## config.mk

```make
export PLATFORM = ihp-sg13g2
export DESIGN_NAME = rv_bus_arbiter
export DESIGN_NICKNAME = d
export VERILOG_FILES = /design/src/rtl/rv_bus_pkg.sv /design/src/rtl/rv_bus_watchdog.sv /design/src/rtl/rv_bus_arbiter.sv
export SDC_FILE = /design/constraint.sdc
export NUM_CORES = 1
export LEC_CHECK = 0
export BUFFER_PORTS_ARGS = -buffer_cell sg13g2_buf_4
export CAP_MARGIN = 15
export CORE_MARGIN = 24
export CORE_UTILIZATION = 30
export CTS_CLUSTER_DIAMETER = 150
export DETAILED_ROUTE_END_ITERATION = 16
export GPL_ROUTABILITY_DRIVEN = 1
export GPL_TIMING_DRIVEN = 0
export SYNTH_ARGS = -nofsm -noshare
export SYNTH_HDL_FRONTEND = slang
export SYNTH_SLANG_ARGS = --single-unit
```

## constraint.sdc

```tcl
create_clock -name i_clk -period 1.6 [get_ports i_clk]
set_input_delay 0.08 -clock i_clk [delete_from_list [all_inputs] [get_ports i_clk]]
set_output_delay 0.08 -clock i_clk [all_outputs]
set_load 0.05 [all_outputs]
```

## src/rtl/rv_bus_pkg.sv

```systemverilog
// Shared types and constants for the instruction/data bus arbiter.
package rv_bus_pkg;

    typedef enum logic [1:0] {
        ARB_IDLE   = 2'd0,
        ARB_GNT_IF = 2'd1,
        ARB_GNT_D  = 2'd2
    } arb_state_t;

    // One latched single-beat bus request.
    typedef struct packed {
        logic [31:0] adr;
        logic [31:0] dat;
        logic [3:0]  sel;
        logic        we;
    } wb_req_t;

    localparam logic [3:0] WB_SEL_ALL = 4'hF;

    // Fetch is always a full-word read.
    function automatic wb_req_t fetch_req(input logic [31:0] adr);
        wb_req_t r;
        r.adr = adr;
        r.dat = 32'h0;
        r.sel = WB_SEL_ALL;
        r.we  = 1'b0;
        return r;
    endfunction

endpackage

```

## src/rtl/rv_bus_watchdog.sv

```systemverilog
// Cycle counter that flags a bus transaction left without response for
// TIMEOUT_CYCLES cycles. TIMEOUT_CYCLES = 0 disables it.
module rv_bus_watchdog #(
    parameter int TIMEOUT_CYCLES = 255
) (
    input  logic i_clk,
    input  logic i_reset_n,
    input  logic clr,
    input  logic en,
    output logic timeout
);

    localparam int W = (TIMEOUT_CYCLES > 0) ? $clog2(TIMEOUT_CYCLES + 1) : 1;
    localparam logic [W-1:0] LIMIT = W'(TIMEOUT_CYCLES);

    logic [W-1:0] cnt;

    // Count waiting cycles; stop at the limit so the value never wraps.
    always_ff @(posedge i_clk or negedge i_reset_n) begin
        if (!i_reset_n) begin
            cnt <= '0;
        end else if (clr) begin
            cnt <= '0;
        end else if (en && (cnt != LIMIT)) begin
            cnt <= cnt + W'(1);
        end
    end

    assign timeout = (TIMEOUT_CYCLES != 0) && (cnt == LIMIT);

endmodule

```

## src/rtl/rv_bus_arbiter.sv

```systemverilog
// Two-port (fetch / load-store) arbiter onto one single-beat Wishbone bus.
//
// Handshake: a requester raises *_cyc with its request fields and holds them
// until it sees its ack or err pulse. The arbiter owns the bus from grant
// until the slave acks or errs (or the watchdog fires); ack/err are passed
// back combinationally in that same cycle, and the next owner is chosen in
// that same cycle so back-to-back transfers have no idle bubble.
module rv_bus_arbiter
    import rv_bus_pkg::*;
#(
    parameter int DATA_PRIORITY  = 1,
    parameter int STARVE_LIMIT   = 4,
    parameter int TIMEOUT_CYCLES = 255
) (
    input  logic        i_clk,
    input  logic        i_reset_n,
    input  logic        i_if_cyc,
    input  logic [31:0] i_if_addr,
    output logic        o_if_ack,
    output logic [31:0] o_if_data,
    output logic        o_if_err,
    input  logic        i_d_cyc,
    input  logic        i_d_we,
    input  logic [3:0]  i_d_sel,
    input  logic [31:0] i_d_addr,
    input  logic [31:0] i_d_wdata,
    output logic        o_d_ack,
    output logic [31:0] o_d_rdata,
    output logic        o_d_err,
    output logic        o_wb_cyc,
    output logic        o_wb_stb,
    output logic        o_wb_we,
    output logic [3:0]  o_wb_sel,
    output logic [31:0] o_wb_adr,
    output logic [31:0] o_wb_dat,
    input  logic        i_wb_ack,
    input  logic        i_wb_err,
    input  logic [31:0] i_wb_dat,
    output logic [1:0]  o_dbg_state
);

    localparam logic [3:0] STARVE_LIM = 4'(STARVE_LIMIT);

    arb_state_t state;
    wb_req_t    req_q;
    logic [3:0] starve_cnt;
    logic       if_abandon;

    logic       busy;
    logic       wd_timeout;
    logic       err_hit;
    logic       ack_hit;
    logic       done;
    logic       arb_en;
    logic       any_req;
    logic       prio_req;
    logic       other_req;
    logic       pick_other;
    logic       grant_d;
    logic [3:0] starve_next;
    wb_req_t    next_req;

    assign busy    = (state != ARB_IDLE);
    assign err_hit = i_wb_err || wd_timeout;
    assign ack_hit = i_wb_ack && !err_hit;
    assign done    = busy && (i_wb_ack || err_hit);
    assign arb_en  = !busy || done;
    assign any_req = i_if_cyc || i_d_cyc;

    rv_bus_watchdog #(
        .TIMEOUT_CYCLES(TIMEOUT_CYCLES)
    ) u_watchdog (
        .i_clk    (i_clk),
        .i_reset_n(i_reset_n),
        .clr      (!busy || done),
        .en       (busy && !i_wb_ack && !i_wb_err),
        .timeout  (wd_timeout)
    );

    // Pick the next owner: priority port unless the waiting port is starved.
    always_comb begin
        prio_req    = (DATA_PRIORITY != 0) ? i_d_cyc : i_if_cyc;
        other_req   = (DATA_PRIORITY != 0) ? i_if_cyc : i_d_cyc;
        pick_other  = other_req && (!prio_req || (starve_cnt >= STARVE_LIM));
        grant_d     = (DATA_PRIORITY != 0) ? !pick_other : pick_other;
        starve_next = (prio_req && other_req && !pick_other) ? starve_cnt + 4'd1 : 4'd0;
        if (grant_d) begin
            next_req = '{adr: i_d_addr, dat: i_d_wdata, sel: i_d_sel, we: i_d_we};
        end else begin
            next_req = fetch_req(i_if_addr);
        end
    end

    // Grant FSM with request latch, starvation counter and abandon flag.
    always_ff @(posedge i_clk or negedge i_reset_n) begin
        if (!i_reset_n) begin
            state      <= ARB_IDLE;
            req_q      <= '0;
            starve_cnt <= 4'd0;
            if_abandon <= 1'b0;
        end else begin
            if (done) begin
                if_abandon <= 1'b0;
            end else if ((state == ARB_GNT_IF) && !i_if_cyc) begin
                if_abandon <= 1'b1;
            end
            if (arb_en) begin
                if (any_req) begin
                    state      <= grant_d ? ARB_GNT_D : ARB_GNT_IF;
                    req_q      <= next_req;
                    starve_cnt <= starve_next;
                end else begin
                    state <= ARB_IDLE;
                end
            end
        end
    end

    // Bus side is driven only while a grant is held.
    assign o_wb_cyc = busy;
    assign o_wb_stb = busy;
    assign o_wb_we  = busy && req_q.we;
    assign o_wb_sel = busy ? req_q.sel : 4'h0;
    assign o_wb_adr = busy ? req_q.adr : 32'h0;
    assign o_wb_dat = busy ? req_q.dat : 32'h0;

    // Route completion to the owner; an abandoned fetch gets nothing.
    assign o_if_ack  = (state == ARB_GNT_IF) && ack_hit && !if_abandon;
    assign o_if_err  = (state == ARB_GNT_IF) && err_hit && !if_abandon;
    assign o_if_data = o_if_ack ? i_wb_dat : 32'h0;
    assign o_d_ack   = (state == ARB_GNT_D) && ack_hit;
    assign o_d_err   = (state == ARB_GNT_D) && err_hit;
    assign o_d_rdata = o_d_ack ? i_wb_dat : 32'h0;

    assign o_dbg_state = state;

endmodule

```

==> flow_metrics.tcl, run 1 <==
set metrics [dict create \
    cpPeakStageDelay_ns 0.19 \
    seqPwrFrac_pct 44.2 \
    fin_total_pwr_uw 7150 \
    n_antenna_cell 0 \
    antenna_left 0 \
    maxCapViolations 0 \
    taps 0 \
    final-hold-violation-count 0 \
    grt_first_pass_wirelength_um 39000 \
    avgViaCountPerCell 5.24 \
    p_int_uw 5460 \
    die_w_um 217 \
    drv_fanout 1 \
    crit_chain "and4_2, buf_8, a21o_1, nor4_2, buf_8, buf_8, buf_4, and2_1, buf_8" \
    crit_top_cell "buf_8" \
    grt_usage_pct 7.57 \
    drt-initial-drc-count 149 \
    crit_path_start_kind "flop" \
    worstMarginPinSlew_ns 0.244 \
    grt_max_degree 17 \
    grt_overflow 0 \
    endpoint_kind "output pin" \
    synth-seq-cells 83 \
    wirelength_metal2_um 13300 \
    hold_buffers 0 \
    ff2ff_setup_slack_ns 0.09 \
    routabilityCongestion 0.674 \
    setup-violations-final 0 \
    nNetsFinal 937 \
    final_core_util_pct 52.0 \
    fin_crit_sh_pct 95.5 \
    vias 4236 \
    r2r_start "u_watchdog.cnt[2]" \
    crit_cells 9 \
    synth_fp_nets 590 \
    coreArea_um2 27400 \
    hp-start "i_d_wdata[9]" \
    clk_latency_ns 0.29 \
    worst-path-buf-inv 5 \
    p_leak_uw 0.986 \
    yosysWarnings 1 \
    p_clk_share_pct 30.7 \
    synthToLayoutAreaGrowth_pct 67.0 \
    max_freq_ghz 0.654 \
    synth_cells 451 \
    relSlewSlack_pct 90.3 \
    crit_required_ns 1.52 \
    arrival_ns 1.45 \
    drc 0 \
    cts_tree "done" \
    hp-class "in -> reg" \
    p_comb_share_pct 25.1 \
    drive_gt1_share_pct 42.2 \
    port_buffers 278 \
    syn_area_per_cell_um2 18.9 \
    finalCriticalPeriod_ns 1.53 \
    reg2reg_depth 9 \
    dieArea_um2 46900 \
    cts_max_level 4 \
    power_density_nw_per_um2 503 \
    wl_metal3_um 13600 \
    power_switching_uw 1690 \
    clk_pin_slew_worst_paths_ns 0.03 \
    drt_pre_antenna_iters 4 \
    crit_family "buffers and inverters" \
    status "complete, but fails checks" \
    yosysUniqueCellTypes 27 \
    cts_root_buf "buf_8" \
    rows 43 \
    skew_ns 0.00280 \
    crit_fanout 8 \
    grt_antenna_before_repair 0 \
    netSwitchingFraction_pct 23.6 \
    clock_sinks 83 \
    metal4RoutedLength_um 138 \
    crit_path_start "u_watchdog.cnt[2]" \
    ioPinCount 280 \
    cpMaxStageDelayCell "dfrbpq_2" \
    grt_pass1_vias 4760 \
    violations "fanout limit" \
    irDropWorstVdd_uv 5190 \
    start_util_pct 31.1 \
    avgRoutedWirePerCell_um 33.5 \
    holdPathStages 3 \
    final-max-slew-violation-count 0 \
    dieHeight_um 217 \
    routed_wl_um 27100 \
    ctsLongestPathBuffers 2 \
    hpwl_um 23200 \
    path_class "reg -> out" \
    cts_buffers 17 \
    ys_seq_area_share_pct 47.7 \
    synth_area_um2 8520 \
]
==> power by group through the flow <==
stage                     combinational (µW)  clock, µW  sequential, µW
after global placement                  1720          0            3180
after detailed placement                1770          0            3180
final                                   1790       2200            3160
after floorplan                         1020          0            3160
after global routing                    1900       2330            3180
after CTS                               1800       2240            3170
==> cells in the final DEF (no fill, tap or decap), drive strengths merged <==
cell and n:
a221oi 1, mux2 101, o21ai 6, nor4 1
or2 2, xor2 3, inv 19, and4 2
nand3 2, nand2b 5, nor2b 3, buf 380
nor2 11, xnor2 3, nand2 6, a21o 4
and3 1, nand4 3, nor3 3, dfrbpq 83
and2 167, a21oi 3
==> tightest hold or removal path, delay by kind of cell <==
kind	cells	cell delay (ns)
AND/OR/NAND/NOR	1	0.06
buffers and inverters	1	0.06
multiplexers	1	0.10
==> layout make-up <==
class	count	area [µm²]
Inverter	6	34.5
Fill cell	1487	13200
Timing Repair Buffer	329	4870
Clock inverter	13	70.8
Multi-Input combinational cell	327	3960
Sequential cell	83	4070
Clock buffer	17	749
Buffer	34	463
==> cells in the mapped netlist <==
master,n,area (µm²)
and2_1,167,1520
mux2_1,101,1830
dfrbpq_1,83,4070
buf_1,18,131
buf_8,12,283
nor2_1,11,79.8
inv_1,6,32.7
nand2_1,6,43.5
o21ai_1,6,54.4
nand2b_1,5,45.4
a21o_1,4,50.8
a21oi_1,3,27.2
buf_2,3,27.2
nand4_1,3,32.7
xnor2_1,3,43.5
xor2_1,3,43.5
and4_2,2,32.7
buf_4,2,29.0
nand3_1,2,18.1
nor2b_1,2,18.1
nor3_1,2,18.1
or2_1,2,18.1
a221oi_1,1,14.5
and3_1,1,12.7
nor2b_2,1,12.7
nor3_2,1,16.3
nor4_2,1,21.8
==> per-layer routing <==
layer | share of wire [%] | track usage, %
Metal4 | 0.51 | 0
Metal2 | 49 | 16.8
Metal3 | 50 | 13.7
Metal5 | 0 | 0
==> timing repair <==
action,CTS,global route
setup buffers,4,5
pin swaps,8,3
resized for setup,35,38
endpoints found under the setup margin,138,146
==> cell families (layout without fill, tap and decap cells) <==
family                    after synthesis  in the layout  share of synthesized area, %
xor gates and xnor gates                6              6                          1.02
muxes                                 101            101                          21.5
DFF                                    83             83                          47.7
AOI/OAI and AO/OA                      14             14                          1.72
and+or+nand+nor                       206            206                          22.1
buffers and inverters                  41            399                          5.90
==> path summary, 6_finish.rpt <==
check	end
max in group asynchronous	req_q[6]
min in group asynchronous	req_q[2]
min reg2reg	u_watchdog.cnt[7]
min	req_q[14]
max reg2reg	req_q[52]
max	o_d_rdata[10]
==> sequential cells by signal (all words and copies together) (netlist names) <==
register / count
if_abandon: 1
u_watchdog.cnt: 8
o_dbg_state: 2
req_q: 69
starve_cnt: 3
==> through the flow <==
step	instances	hold WS, ns	setup TNS [ns]	cell area [µm²]	worst slack [ns]
after floorplan	451	0.177	0	8520	0.312
after global placement	729	0.274	0	12600	0.201
after detailed placement	770	0.279	-0.293	12900	-0.0261
after CTS	803	0.0245	0	13900	0.0000433
after global routing	809	0.0137	-0.107	14200	-0.0168
final	809	0.0408	0	14200	0.0719
Power figures use the tool's default switching activity.
==> run 2: changes to the inputs <==
- ABC_AREA: default -> 1
==> flow_metrics.tcl, run 2 <==
set metrics [dict create \
    fillers 1655 \
    layout_commonest_cell "buf_4" \
    crit_fanout 8 \
    cpMaxStageDelayCell "dfrbpq_2" \
    grt_first_pass_wirelength_um 44600 \
    metal4RoutedLength_um 648 \
    coreArea_um2 30000 \
    start_util_pct 31.1 \
    grt_overflow 0 \
    final-hold-violation-count 0 \
    crit_required_ns 1.52 \
    ys_seq_area_share_pct 43.6 \
    synth_fp_nets 748 \
    rsz0062_at_grt "true" \
    crit_path_start_kind "flop" \
    grt_usage_pct 8.05 \
    endpoint_kind "output pin" \
    dieHeight_um 224 \
    nNetsFinal 1177 \
    layout_common_cells "240 x buf_4, 87 x buf_1, 83 x nand2_2" \
    dieArea_um2 50300 \
    grt_antenna_before_repair 0 \
    placed_area_um2 13800 \
    yosys-top-cells-count "83 x dfrbpq_1, 83 x nand2_2, 77 x nor2_1, 75 x nand3_1, 71 x nand2_1" \
    drive_gt1_share_pct 47.3 \
    synth_top_area_cell "dfrbpq_1" \
    drt_pre_antenna_iters 4 \
    n_antenna_cell 0 \
    hp-class "in -> reg" \
    grt_max_degree 17 \
    grt_pass1_vias 5761 \
    setup-violations-final 0 \
    fin_crit_sh_pct 99.7 \
    arrival_ns 1.51 \
    synth_cells 609 \
    final-max-slew-violation-count 0 \
    cts_tree "done" \
    avgViaCountPerCell 5.12 \
    relSlewSlack_pct 89.5 \
    power_density_nw_per_um2 433 \
    synth-seq-cells 83 \
    syn_area_per_cell_um2 15.3 \
    worstMarginPinSlew_ns 0.262 \
    violations "fanout limit" \
    top_regs "req_q x69, u_watchdog.cnt x8, starve_cnt x3" \
    p_leak_uw 1.02 \
    yosysUniqueCellTypes 25 \
    hpwl_um 25400 \
    final_core_util_pct 55.2 \
    synth_flop_cell "dfrbpq_1" \
    synth_top_area_share_pct 43.6 \
    finalCriticalPeriod_ns 1.59 \
    finalInstanceArea_um2 16500 \
    ys_top_cells_by_area "dfrbpq_1 44%, nand2_2 9.7%, nand3_1 7.3%" \
    clock_sinks 83 \
    maxCapViolations 0 \
    regArea_um2 4070 \
    vias 5374 \
    regMostFlops "req_q" \
    drt-initial-drc-count 214 \
    synthToLayoutAreaGrowth_pct 77.4 \
    antenna_left 0 \
    taps 0 \
    ctsLongestPathBuffers 2 \
    drc 0 \
    die_w_um 224 \
    skew_ns 0.00946 \
    drv_fanout 1 \
    routabilityCongestion 0.641 \
    path_class "reg -> out" \
    port_buffers 279 \
    clk_pin_slew_worst_paths_ns 0.03 \
    routed_wl_um 32600 \
    cts_max_level 4 \
    crit_chain "nand3_1, nor3_2, nand2_2, buf_1, nor2b_2, a21oi_2, nand2_2, nor2_2, inv_4, buf_8, buf_16, nor2_2, buf_8" \
    irDropWorstVdd_uv 6700 \
    ioPinCount 280 \
    rows 45 \
    yosysWarnings 1 \
    max_freq_ghz 0.627 \
    largest_register_ffs 69 \
    status "complete, but fails checks" \
    cts_root_buf "buf_8" \
    multi_input_area_um2 4330 \
    wl_metal3_um 15200 \
    cpPeakStageDelay_ns 0.19 \
    cts_buffers 17 \
    clk_latency_ns 0.30 \
    wirelength_metal2_um 16800 \
    synth_area_um2 9320 \
    avgRoutedWirePerCell_um 31.1 \
]
[run 2: what timing repair did]
action | 4_1_cts | 5_1_grt
pin swaps | 4 | 12
endpoints found under the hold margin | 33 | 0
setup endpoints to repair | 139 | 121
hold buffers | 33 | 0
resized for setup | 55 | 116
setup buffers | 18 | 25
[run 2: path summary, 6_finish.rpt]
| path | startpoint | end | slack (ns) | cells past startpoint |
|---|---|---|---|---|
| max in group asynchronous | i_reset_n | u_watchdog.cnt[2] | 0.72 | 5 |
| min in group asynchronous | i_reset_n | req_q[3] | 0.30 | 3 |
| worst max-delay path | u_watchdog.cnt[0] | o_if_data[7] | 0.005 | 13 |
| worst max register to register | u_watchdog.cnt[0] | u_watchdog.cnt[2] | 0.05 | 19 |
| worst min-delay path | i_wb_ack | if_abandon | 0.03 | 4 |
| worst min register to register | u_watchdog.cnt[0] | u_watchdog.cnt[0] | 0.26 | 1 |
[run 2: power by group]
part	internal, µW	switching (µW)
combinational	866	932
clock	1520	705
sequential	3050	84.7
[run 2: layout make-up]
type / instances / area share (%)
Inverter: 47 / 1.62
Multi-Input combinational cell: 434 / 26.2
Clock buffer: 17 / 4.53
Buffer: 45 / 5.18
Clock inverter: 13 / 0.428
Sequential cell: 83 / 24.6
Timing Repair Buffer: 410 / 37.4
[run 2: layer usage]
| metal | part of all wire (%) | GRT usage, % |
|---|---|---|
| Metal3 | 47 | 13.9 |
| Metal4 | 2.0 | 0 |
| Metal5 | 0 | 0 |
| Metal2 | 51 | 18.7 |
[run 2: worst max-delay path: cells and delay by family (launching register included)]
family                 cells  cell delay, ns
AOI/OAI and AO/OA          1            0.08
buffers and inverters      5            0.38
DFF                        1            0.19
and+or+nand+nor            7            0.57
[run 2: logic make-up after synthesis]
logic type                Yosys count  synth area share, %
xor gates and xnor gates            1                0.156
muxes                              32                 6.23
and+or+nand+nor                   396                 37.5
buffers and inverters              92                 12.0
DFF                                83                 43.6
AOI/OAI and AO/OA                   5                0.564
[run 2: metrics by stage]
stage / power [µW] / hold slack (ns) / setup slack, ns / setup TNS [ns] / instances
3_3_place_gp: 4750 / 0.253 / 0.215 / 0 / 888
2_1_floorplan: 4090 / 0.177 / 0.199 / 0 / 609
4_1_cts: 7130 / 0.0144 / 0.000308 / 0 / 1025
3_5_place_dp: 4810 / 0.254 / -0.658 / -37.79 / 944
6_report: 7160 / 0.0262 / 0.00538 / 0 / 1049
5_1_grt: 7410 / 0.0163 / -0.0924 / -3.80 / 1049
